[config.mk]
export PLATFORM = ihp-sg13g2
export DESIGN_NAME = rank_order_spike_sender
export DESIGN_NICKNAME = d
export VERILOG_FILES = /design/src/rtl/snn_if_pkg.sv /design/src/rtl/sync_2ff.sv /design/src/rtl/rank_order_spike_sender.sv
export SDC_FILE = /design/constraint.sdc
export NUM_CORES = 1
export LEC_CHECK = 0
export ABC_CLOCK_PERIOD_IN_PS = 1240
export BUFFER_PORTS_ARGS = -buffer_cell sg13g2_buf_2
export CAP_MARGIN = 20
export CORE_MARGIN = 18
export CORE_UTILIZATION = 57
export DETAILED_ROUTE_END_ITERATION = 8
export GPL_ROUTABILITY_DRIVEN = 0
export PLACE_DENSITY_LB_ADDON = 0.3
export SLEW_MARGIN = 0
export SYNTH_ARGS = -nofsm -noshare
export SYNTH_HDL_FRONTEND = slang
export SYNTH_SLANG_ARGS = --single-unit
[constraint.sdc]
create_clock -name CLK -period 1.24 [get_ports CLK]
set_input_delay 0.186 -clock CLK [delete_from_list [all_inputs] [get_ports CLK]]
set_output_delay 0.186 -clock CLK [all_outputs]
set_load 0.005 [all_outputs]
[src/rtl/snn_if_pkg.sv]
// Shared SNN front-end types: image geometry, AER width and the spike sender state encoding.
package snn_if_pkg;

    localparam int unsigned IMAGE_SIZE = 5;
    localparam int unsigned INDEX_BITS = $clog2(IMAGE_SIZE);
    localparam int unsigned AER_BITS   = 8;

    typedef logic [INDEX_BITS-1:0] index_t;

    typedef enum logic [1:0] {
        IDLE,
        WAIT_ACK_LOW,
        REQ_HIGH,
        ACK_HIGH
    } sender_state_e;

endpackage

[src/rtl/sync_2ff.sv]
// Generic single-bit two-flop synchronizer with asynchronous active-low reset to 0.
module sync_2ff (
    input  logic clk,
    input  logic rst_n,
    input  logic d,
    output logic q
);

    logic meta;

    always_ff @(posedge clk or negedge rst_n) begin
        if (!rst_n) begin
            meta <= 1'b0;
            q    <= 1'b0;
        end else begin
            meta <= d;
            q    <= meta;
        end
    end

endmodule

[src/rtl/rank_order_spike_sender.sv]
// Turns a rank-sorted pixel index list into a 4-phase REQ/ACK AER spike train, strongest first.
// Define SPIKE_SENDER_ACK_SYNC_EN to pass AER_ACK through a 2-flop synchronizer (cross-clock core).
module rank_order_spike_sender #(
    parameter int unsigned IMAGE_SIZE = snn_if_pkg::IMAGE_SIZE,
    parameter int unsigned INDEX_BITS = $clog2(IMAGE_SIZE),
    parameter int unsigned NUM_SPIKES = IMAGE_SIZE,
    parameter int unsigned AER_BITS   = snn_if_pkg::AER_BITS,
    parameter int unsigned AER_OFFSET = 0
) (
    input  logic                                 CLK,
    input  logic                                 RST,
    input  logic [IMAGE_SIZE-1:0][INDEX_BITS-1:0] sorted_indexes,
    input  logic                                 sorted_valid,
    output logic                                 busy,
    output logic [AER_BITS-1:0]                  AER_ADDR,
    output logic                                 AER_REQ,
    input  logic                                 AER_ACK,
    output logic                                 image_sent
);

    import snn_if_pkg::*;

    localparam int unsigned CNT_BITS = (IMAGE_SIZE > 1) ? $clog2(IMAGE_SIZE) : 1;
    localparam logic [CNT_BITS-1:0] LAST_CNT = CNT_BITS'(NUM_SPIKES - 1);

    sender_state_e                        state_q, state_d;
    logic [IMAGE_SIZE-1:0][INDEX_BITS-1:0] list_q, list_d;
    logic [CNT_BITS-1:0]                  cnt_q, cnt_d;
    logic                                 busy_d;
    logic                                 req_d;
    logic [AER_BITS-1:0]                  addr_d;
    logic                                 sent_d;
    logic                                 ack_s;

`ifdef SPIKE_SENDER_ACK_SYNC_EN
    sync_2ff u_ack_sync (
        .clk   (CLK),
        .rst_n (RST),
        .d     (AER_ACK),
        .q     (ack_s)
    );
`else
    assign ack_s = AER_ACK;
`endif

    // Next-state and next-output logic; REQ only rises from WAIT_ACK_LOW, so never while ACK is high.
    always_comb begin
        state_d = state_q;
        list_d  = list_q;
        cnt_d   = cnt_q;
        busy_d  = busy;
        req_d   = AER_REQ;
        addr_d  = AER_ADDR;
        sent_d  = 1'b0;

        unique case (state_q)
            IDLE: begin
                if (sorted_valid) begin
                    list_d  = sorted_indexes;
                    cnt_d   = '0;
                    busy_d  = 1'b1;
                    state_d = WAIT_ACK_LOW;
                end
            end
            WAIT_ACK_LOW: begin
                if (!ack_s) begin
                    addr_d  = AER_BITS'(AER_OFFSET + 32'(list_q[cnt_q]));
                    req_d   = 1'b1;
                    state_d = REQ_HIGH;
                end
            end
            REQ_HIGH: begin
                if (ack_s) begin
                    req_d   = 1'b0;
                    state_d = ACK_HIGH;
                end
            end
            ACK_HIGH: begin
                if (!ack_s) begin
                    if (cnt_q == LAST_CNT) begin
                        sent_d  = 1'b1;
                        busy_d  = 1'b0;
                        cnt_d   = '0;
                        state_d = IDLE;
                    end else begin
                        cnt_d   = cnt_q + CNT_BITS'(1);
                        state_d = WAIT_ACK_LOW;
                    end
                end
            end
            default: state_d = IDLE;
        endcase
    end

    // State, latched list and all outputs are registered.
    always_ff @(posedge CLK or negedge RST) begin
        if (!RST) begin
            state_q    <= IDLE;
            list_q     <= '0;
            cnt_q      <= '0;
            busy       <= 1'b0;
            AER_REQ    <= 1'b0;
            AER_ADDR   <= '0;
            image_sent <= 1'b0;
        end else begin
            state_q    <= state_d;
            list_q     <= list_d;
            cnt_q      <= cnt_d;
            busy       <= busy_d;
            AER_REQ    <= req_d;
            AER_ADDR   <= addr_d;
            image_sent <= sent_d;
        end
    end

endmodule

Yosys cells after proc, flatten, opt, wreduce, memory -nomap -nowiden
Cells that the tools add are included.
Operators by class
  add/subtract/negate cells: 1
  mux-type cells: 22
  eq/ne operators: 9
  bitwise gates (word level): 1
  $lt $le $gt $ge: 1
  reductions and logical operators: 9
Operator list (count)
  $mux 3: 4
  $ne 2x2->1 const B: 5
  $bmux 3 s3: 1
  $mux 1: 9
  $mux 2: 4
  $pmux 2 s4: 1
  $reduce_and 4->1: 2
  $pmux 3 s2: 1
  $reduce_and 3->1: 2
  $eq 2x2->1 const B: 2
  $lt 3x4->1 const B: 1
  $pmux 1 s2: 2
  $reduce_and 2->1: 2
  $reduce_bool 2->1: 2
  $add 3x1->3 const B: 1
  $eq 3x3->1 const B: 1
  $eq 2x1->1 const B: 1
  $logic_not 2->1: 1
  $not 1->1: 1
Storage, ports and cells
  output and inout port bits: 11
  flip-flop bits (word level): 26
  input port bits: 19
  logic and storage cells: 54

Logic depth before layout (Yosys ltp)
Gate-level depths: netlist of run 1.
  word-level depth: 4
  depth in mapped cells: 6

Worst setup path after synthesis of run 1
No wires, ideal clock.
  path type: register to register
  start point: reg state_q[1]
  end point: reg list_q[12] (netlist bit)
  data required time: 1.118 ns
  period minus slack after synthesis: 0.826 ns
  buffers on the path: 2
  cell stages (with the launch flop): 6
  arrival: 0.704 ns
  setup slack: 0.414 ns
  setup time: 0.122 ns
  cell sequence: dfrbpq_1 > nor2_2 > and2_2 > buf_8 > buf_16 > mux2_1
Between the ends
  word-level cells in the longest chain between the ends: 2
Ends and longest elaborated chain
  start: declaration: RTL line rank_order_spike_sender.sv:26  | sender_state_e state_q, state_d;
  start signal: assignment: RTL line rank_order_spike_sender.sv:106  | state_q <= state_d;
  $logic_not 2->1: RTL line rank_order_spike_sender.sv:56  | unique case (state_q)
  $reduce_and 2->1 (no line)
  end signal: assignment: RTL line rank_order_spike_sender.sv:107  | list_q <= list_d;
  end: declaration: RTL line rank_order_spike_sender.sv:27  | logic [IMAGE_SIZE-1:0][INDEX_BITS-1:0] list_q, list_d;
No other way between the ends.
A chain may end at the register's enable or synchronous reset.

Worst setup path after layout of run 1
  start point: reg state_q[1]
  end point: reg list_q[2] (netlist bit)
The elaborated chain is that of the path after synthesis.

==> flow_summary.ini, run 1 <==
[critical_path]
cp_max_fo = 8
worstPathCellList = nor2_2, and2_2, buf_1, mux2_2
required_ns = 1.33
start_kind = flip-flop
critPathSlowestCell = dfrbpq_1
critPathCaptureType = flip-flop
critical_path_class = flip-flop to flip-flop
cp_num_buf_inv = 1
crit_family = flip-flops
slowest_delay_ns = 0.25
worstPathArrival_ns = 1.10

[detailed_routing]
post-route-drc-count = 0
wire_per_inst_um = 24.3
wl_metal3_um = 1600
routed_wl_um = 3380
wl_metal4_um = 80
firstDrtPassIters = 4
vias = 829
ant_nets = 0
metal2_length_um = 1700
drtIter0Drc = 51
vias_per_cell = 5.96

[pwr]
switchingPower_mw = 0.632
peakVddDrop_mv = 11.2
pwr-share-seq_pct = 64.4
pwr-share-comb_pct = 26.9
clkPwrFrac_pct = 8.7
power.leakage_nw = 96.6
switching_share_pct = 22.1
internal_power_mw = 2.23
powerDensity_nw_per_um2 = 1150

[logic_synthesis]
synth_comb_area_leader = multiplexers
syn_inst = 106
ys_ff_latch = 26
yosys.area_share.simple_pct = 9.32
synth-main-ff-cell = dfrbpq_1
synth-seq-area-share_pct = 55.5
synthDistinctLibCells = 22
syn_avg_cell_area_um2 = 21.7
synth_xor_area_share_pct = 0
syn_area_um2 = 2300
synth_compound_area_share_pct = 8.44
yosys_warnings = 1
synthMuxAreaShare_pct = 17.4

[final_layout]
final_common_cell = buf_2
seq_area_um2 = 1270
final_cell_mix = 29 x buf_2, 26 x dfrbpq_1, 11 x inv_1, 8 x mux2_1, 8 x buf_1
utilization_pct = 65.7
fillCellCount = 182
fin_nets = 158
syn2layout_area_growth_pct = 8.77
final_cell_area_um2 = 2500
multi_input_area_um2 = 807
drive_above_1_share_pct = 28.1
n_antenna_cell = 0

[global_routing]
metal4_usage_pct = 0.0507
grt_pass1_vias = 905
use_metal2_pct = 13.6
grt_remaining_overflow = 0
use_metal3_pct = 8.62
grt_usage_pct = 5.43
busiest_layer = Metal2
grt_first_pass_wirelength_um = 5570
antenna_found_initial = 0
grt_max_degree = 9

[placement]
io_buffers = 24
hpwl_um = 2720
pre_cts_slack_ns = 0.248
dpl_cell_area_um2 = 2440

[timing]
drv_fanout = 0
drv_slew = 0
rsz0062_at_grt = no
hold_violations = 0
clock_skew_ns = 0.00822
fmax_mhz = 986
relSlewSlack_pct = 90.1
hold_ws_ns = 0.162
tightest_slew_ns = 0.247
period_minus_slack_ns = 1.01
finalSetupTns_ns = 0
setup_viol = 0
period_share_pct = 81.8
layout_setup_ws_ns = 0.226

[die]
die_w_um = 99.5
initial_core_util_pct = 60.4
rows = 16
io_pins = 30
core-area_um2 = 3800
die_area_um2 = 9900
die_h_um = 99.5
n_tap_cell = 0

[clocking]
clk_pin_slew_ns = 0.07
htree_levels = 2
cts_buffers = 5
cts_buffer_depth = 2
post-cts-setup-buffers = 0
hold_buffers = 0
clockRootBuffer = buf_2
clock_latency_ns = 0.21
ctsResizeCount = 0
cts_tree = done
cts_num_sinks = 26

[status]
outcome = finished, final reports clean

[job]
max_cap_violations = 0

[worst_hold_path]
hold_path.class = input port to flip-flop
[Yosys cell counts, types with 2 or more instances]
cell	number	area share, %
o21ai_1	5	2.0
inv_1	9	2.1
nand2b_1	4	1.6
nor2b_1	3	1.2
mux2_2	7	6.1
nor4_1	2	0.95
nor2_2	2	0.95
a21o_1	3	1.7
buf_8	3	3.1
dfrbpq_1	26	55
a22oi_1	6	2.8
nand2_1	5	1.6
and2_1	3	1.2
nand3b_1	2	1.1
mux2_1	8	6.3
mux4_1	3	5.0
buf_1	6	1.9
a21oi_1	5	2.0
[worst reg2reg max path, stage by stage (launching register included)]
cell and delay, ns:
dfrbpq_1 0.25, nor2_2 0.09, and2_2 0.13, buf_1 0.19, mux2_2 0.22
[final timing paths]
check | from | end | slack [ns] | depth (start not counted)
worst max-delay path | state_q[1] | list_q[2] | 0.23 | 4
worst min-delay path | sorted_indexes[10] | list_q[10] | 0.16 | 2
worst max register to register | state_q[1] | list_q[2] | 0.23 | 4
worst min register to register | AER_ADDR[0] | AER_ADDR[0] | 0.30 | 2
max in group asynchronous | RST | AER_ADDR[0] | 0.76 | 2
min in group asynchronous | RST | cnt_q[2] | 0.19 | 1
[area by class of cell]
class                   instances  share of cell area, %
flip-flops and latches         26                   51.0
multi-input cells              60                   32.3
repair buffers                 32                   11.0
inverters                       9                   1.96
clock buffers                   5                   1.82
tie cells                       5                   1.45
clock inverters                 2                  0.436
[routing by layer]
metal,share of wire (%),vias to the layer above
Metal3,47,22
Metal2,50,363
Metal4,2.4,0
Metal5,0,-
Metal1,-,444
[state kept, by name, indices dropped and copies added, names as in the netlist]
name	cells
state_q	2
AER_ADDR	3
image_sent	1
AER_REQ	1
list_q	15
busy	1
cnt_q	3
[metrics by stage]
step	std cells	power [mW]
5_1_grt	139	3.02
3_5_place_dp	132	2.64
2_1_floorplan	110	2.52
4_1_cts	139	2.89
6_report	139	2.86
3_3_place_gp	132	2.61
[logic make-up (layout without fill, tap and decap cells)]
| group | after synthesis | count (layout) |
|---|---|---|
| buffers and inverters | 19 | 48 |
| AOI/OAI and AO/OA | 19 | 19 |
| muxes | 18 | 18 |
| other | 1 | 5 |
| DFF | 26 | 26 |
| and+or+nand+nor | 23 | 23 |
[power groups by stage]
stage               combinational, mW  clock (mW)  sequential (mW)
floorplan                       0.719           0             1.80
global placement                0.757           0             1.86
detailed placement              0.772           0             1.87
CTS                             0.778       0.262             1.85
global route                    0.854       0.284             1.88
finish                          0.771       0.248             1.84
(Power assumes the default switching activity.)
==> run 2: changes to the inputs <==
--- a/config.mk
+++ b/config.mk
@@ -5,11 +5,11 @@
 export SDC_FILE = /design/constraint.sdc
 export NUM_CORES = 1
 export LEC_CHECK = 0
-export ABC_CLOCK_PERIOD_IN_PS = 1240
+export ABC_CLOCK_PERIOD_IN_PS = 1000
 export BUFFER_PORTS_ARGS = -buffer_cell sg13g2_buf_2
 export CAP_MARGIN = 20
 export CORE_MARGIN = 18
-export CORE_UTILIZATION = 57
+export CORE_UTILIZATION = 54
 export DETAILED_ROUTE_END_ITERATION = 8
 export GPL_ROUTABILITY_DRIVEN = 0
 export PLACE_DENSITY_LB_ADDON = 0.3
==> constraint.sdc (replaced) <==
create_clock -name CLK -period 1 [get_ports CLK]
set_input_delay 0.15 -clock CLK [delete_from_list [all_inputs] [get_ports CLK]]
set_output_delay 0.15 -clock CLK [all_outputs]
set_load 0.005 [all_outputs]
==> run 2 against run 1 <==
Against the previous run: via count down 4.0%; maximum frequency increased by 8.2%; clock skew grew 0.0021 ns; highest routed layer unchanged.
==> flow_summary.ini, run 2 (synthesis gave the netlist of run 1 again) <==
[pwr]
power.leakage_nw = 116
peakVddDrop_mv = 20.1
powerDensity_nw_per_um2 = 1430

[detailed_routing]
drtIter0Drc = 41
firstDrtPassIters = 4
wire_per_inst_um = 24.8
wl_metal4_um = 15
wl_metal3_um = 1560
vias_per_cell = 5.69
routed_wl_um = 3470
metal2_length_um = 1900
routed.top_layer = Metal4
ant_nets = 0
post-route-drc-count = 0
vias = 796

[timing]
hold_violations = 0
tightest_slew_ns = 0.264
period_minus_slack_ns = 0.938
fmax_mhz = 1070
rsz0062_at_grt = no
period_share_pct = 93.8
relSlewSlack_pct = 89.5
drv_fanout = 0
setup_viol = 0
finalSetupTns_ns = 0
hold_ws_ns = 0.122
clock_skew_ns = 0.0103
drv_slew = 0

[worst_hold_path]
min_path_cells = 2
hold_path.class = input port to flip-flop

[die]
die_w_um = 101
die_h_um = 101
n_tap_cell = 0
die_area_um2 = 10200
initial_core_util_pct = 55.2
rows = 17
io_pins = 30
core-area_um2 = 4160

[clocking]
cts_tree = done
post-cts-setup-buffers = 0
cts_buffer_depth = 2
clk_pin_slew_ns = 0.08
cts_buffers = 5
cts_num_sinks = 26
hold_buffers = 0
htree_levels = 2
clock_latency_ns = 0.21
clockRootBuffer = buf_2
ctsResizeCount = 0

[critical_path]
worstPathCellList = nor2_2, and2_2, buf_4, mux2_1
crit_family = simple AND/OR/NAND/NOR gates
reg2reg_depth = 4
cp_max_fo = 7
worstPathArrival_ns = 1.03
slowest_delay_ns = 0.24
start_kind = flip-flop
required_ns = 1.09
critPathCaptureType = flip-flop
critPathSlowestCell = dfrbpq_1
critical_path_class = flip-flop to flip-flop
worst-path-stages = 4
cp_num_buf_inv = 1

[global_routing]
grt_first_pass_wirelength_um = 5380
grt_max_degree = 9
grt_pass1_vias = 832
grt_usage_pct = 4.99
grt_remaining_overflow = 0
antenna_found_initial = 0

[final_layout]
top_register = list_q
fin_nets = 159
n_antenna_cell = 0
largest_reg_flops = 15
syn2layout_area_growth_pct = 10.1
final_common_cell = buf_2
final_cell_mix = 29 x buf_2, 26 x dfrbpq_1, 11 x inv_1, 8 x mux2_1
drive_above_1_share_pct = 29.3
top_regs = list_q (15), AER_ADDR (3), cnt_q (3)

[placement]
hpwl_um = 2760
io_buffers = 24

[job]
max_cap_violations = 0

[status]
outcome = finished, final reports clean
-- run 2: cell count changes in the layout (fill, tap and decap cells not counted), sizes merged --
cell	change
buf	+1
-- run 2: area by class of cell --
cell class              count  area (um2)
inverters                   9        49.0
clock buffers               5        45.4
fillers                   214        1630
repair buffers             33         307
multi-input cells          60         807
clock inverters             2        10.9
tie cells                   5        36.3
flip-flops and latches     26        1270
-- run 2: through the flow --
stage | total power, mW | instances | util, % | setup WS (ns) | area, um2
floorplan | 3.12 | 110 | - | 0.174 | 2330
finish | 3.61 | 140 | 60.7 | 0.0622 | 2530
global route | 3.80 | 140 | 60.7 | 0.00240 | 2530
CTS | 3.63 | 140 | 60.7 | 0.0672 | 2530
global placement | 3.29 | 133 | 59.4 | 0.0990 | 2470
detailed placement | 3.33 | 133 | 59.4 | 0.0890 | 2470
-- run 2: worst paths after layout --
path / end / slack [ns] / start
min in group asynchronous: list_q[3] / 0.14 / RST
worst min register to register: AER_ADDR[2] / 0.31 / AER_ADDR[2]
worst max register to register: list_q[14] / 0.06 / state_q[1]
max in group asynchronous: busy / 0.54 / RST
worst max-delay path: list_q[14] / 0.06 / state_q[1]
worst min-delay path: list_q[10] / 0.12 / sorted_indexes[10]
-- run 2: report_power, final --
part	switching, mW	total, mW	internal, mW
combinational	0.369	1.01	0.640
clock	0.206	0.312	0.106
sequential	0.236	2.29	2.05
-- run 2: per-layer routing --
metal,vias up,track usage [%]
Metal1,444,-
Metal2,345,12.8
Metal3,7,7.88
Metal4,0,0
Metal5,-,0
==> run 3: changes to the inputs <==
--- a/config.mk
+++ b/config.mk
@@ -5,11 +5,12 @@
 export SDC_FILE = /design/constraint.sdc
 export NUM_CORES = 1
 export LEC_CHECK = 0
+export ABC_AREA = 1
 export ABC_CLOCK_PERIOD_IN_PS = 1000
 export BUFFER_PORTS_ARGS = -buffer_cell sg13g2_buf_2
 export CAP_MARGIN = 20
 export CORE_MARGIN = 18
-export CORE_UTILIZATION = 54
+export CORE_UTILIZATION = 53
 export DETAILED_ROUTE_END_ITERATION = 8
 export GPL_ROUTABILITY_DRIVEN = 0
 export PLACE_DENSITY_LB_ADDON = 0.3
==> run 3 against run 2 <==
Against the previous run: hold slack lost 0.0041 ns; non-clock buffer count is 1 lower; die area down 2.1%; largest cell class unchanged; highest routed layer unchanged.
==> flow_summary.ini, run 3 <==
[status]
outcome = finished, final reports clean

[detailed_routing]
vias_per_cell = 5.68
routed_wl_um = 3700
drtIter0Drc = 56
post-route-drc-count = 0
metal2_length_um = 1960
firstDrtPassIters = 4
ant_nets = 0
wl_metal4_um = 92
wire_per_inst_um = 23.9
wl_metal3_um = 1640
vias = 880

[logic_synthesis]
yosysMostFrequentCell = dfrbpq_1
synth-main-ff-cell = dfrbpq_1
synth-seq-area-share_pct = 58.4
syn_inst = 119
yosys.area_share.simple_pct = 16.7
synth_largest_area_cell = dfrbpq_1
synthDistinctLibCells = 19
synth_area_leaders = dfrbpq_1 58%, mux2_1 12%, nand2_1 5.7%, a21oi_1 4.2%, nand3_1 3.7%
yosys_warnings = 1
synth_commonest_cells = 26 x dfrbpq_1, 17 x nand2_1, 15 x mux2_1
synth_comb_area_leader = simple AND/OR/NAND/NOR gates
syn_area_um2 = 2180
synth_compound_area_share_pct = 5.40
ys_ff_latch = 26
netlist.area_leader.share_pct = 58.4
synthMuxAreaShare_pct = 12.5
synth_xor_area_share_pct = 0.665
syn_avg_cell_area_um2 = 18.3

[die]
die_w_um = 100
die_area_um2 = 10000
core-area_um2 = 3860
initial_core_util_pct = 56.5
die_h_um = 100
n_tap_cell = 0
rows = 16
io_pins = 30

[pwr]
peakVddDrop_mv = 9.70
powerDensity_nw_per_um2 = 1440
power.leakage_nw = 96.5

[timing]
setup_viol = 0
hold_violations = 0
rsz0062_at_grt = no
finalSetupTns_ns = 0
period_share_pct = 91.9
drv_slew = 0
fmax_mhz = 1090
tightest_slew_ns = 0.210
drv_fanout = 0
period_minus_slack_ns = 0.919
clock_skew_ns = 0.00658
relSlewSlack_pct = 91.6

[global_routing]
busiest_layer = Metal2
antenna_found_initial = 0
grt_remaining_overflow = 0
use_metal2_pct = 13.7
use_metal3_pct = 8.21
grt_first_pass_wirelength_um = 5570
grt_pass1_vias = 923
grt_usage_pct = 5.32
grt_max_degree = 9
metal4_usage_pct = 0

[placement]
io_buffers = 24
hpwl_um = 2960
dp_cells = 146

[final_layout]
final_cell_mix = 32 x buf_2, 26 x dfrbpq_1, 15 x nand2_1, 15 x mux2_1, 13 x inv_1
n_antenna_cell = 0
top_register = list_q
drive_above_1_share_pct = 24.5
final_common_cell = buf_2
syn2layout_area_growth_pct = 14.1
top_regs = list_q (15), AER_ADDR (3), cnt_q (3)
largest_reg_flops = 15
fin_nets = 174
fillCellCount = 206
final_cells = 155

[clocking]
clock_latency_ns = 0.20
cts_buffers = 5
clockRootBuffer = buf_2
cts_buffer_depth = 2
cts_tree = done
cts_num_sinks = 26
hold_buffers = 0
htree_levels = 2
clk_pin_slew_ns = 0.07

[critical_path]
r2r-end = AER_ADDR[2]
cp_max_fo = 6
r2r_start = state_q[0]
worstSetupEndpoint = AER_ADDR[2]
start_kind = flip-flop
crit_start = state_q[0]
critPathCaptureType = flip-flop
reg2reg_depth = 5
r2r_slack_ns = 0.08
worstPathArrival_ns = 0.99
critical_path_class = flip-flop to flip-flop
required_ns = 1.07

[job]
max_cap_violations = 0

[worst_hold_path]
hold_path.class = input port to flip-flop
==> run 3: per-layer routing <==
metal	share of wire (%)	vias up
Metal3	44	13
Metal2	53	391
Metal1	-	476
Metal5	0	-
Metal4	2.5	0
==> run 3: worst min path at each step <==
stage | end | cells past startpoint | from | slack, ns
final | image_sent | 2 | AER_ACK | 0.12
after global routing | image_sent | 2 | AER_ACK | 0.09
after CTS | image_sent | 2 | AER_ACK | 0.11
after detailed placement | busy | 2 | busy | 0.29
after global placement | AER_REQ | 2 | AER_REQ | 0.29
after floorplan | image_sent | 1 | AER_ACK | 0.22
==> run 3: critical path, cell delays in order, from the launching register on <==
cell and delay (ns):
dfrbpq_1 0.27, nor2b_1 0.21, nand2_2 0.12, inv_1 0.08
nor2_1 0.04, a21oi_1 0.07
==> run 3: power by group <==
group / total, mW / internal [mW] / switching [mW]
registers: 2.30 / 2.07 / 0.225
clock network: 0.307 / 0.107 / 0.201
logic: 0.978 / 0.505 / 0.473
==> run 3: timing repair <==
item	4_1_cts	5_1_grt
setup endpoints to repair	0	4
setup buffers	0	2
resized for setup	0	2
==> run 3: cell families after synthesis <==
group,count (synthesis)
AOI/OAI and AO/OA,13
xor gates and xnor gates,1
buffers and inverters,19
DFF,26
muxes,15
other,1
and+or+nand+nor,44
==> run 3: metrics by stage <==
stage / power, mW / instance area [um2] / worst slack (ns) / hold slack [ns] / utilization, %
detailed placement: 3.27 / 2410 / 0.0395 / 0.294 / 62.5
global placement: 3.21 / 2410 / 0.111 / 0.288 / 62.5
finish: 3.58 / 2490 / 0.0809 / 0.118 / 64.5
global route: 3.79 / 2490 / 0.00410 / 0.0946 / 64.5
floorplan: 2.97 / 2210 / 0.199 / 0.218 / -
CTS: 3.57 / 2470 / 0.0257 / 0.110 / 63.9
==> run 3: cell type report <==
type	count	area [um2]	area share [%]
flip-flops and latches	26	1270	51.1
tie cells	5	36.3	1.46
multi-input cells	73	777	31.2
repair buffers	32	281	11.3
clock inverters	2	10.9	0.437
inverters	12	67.1	2.69
clock buffers	5	45.4	1.82
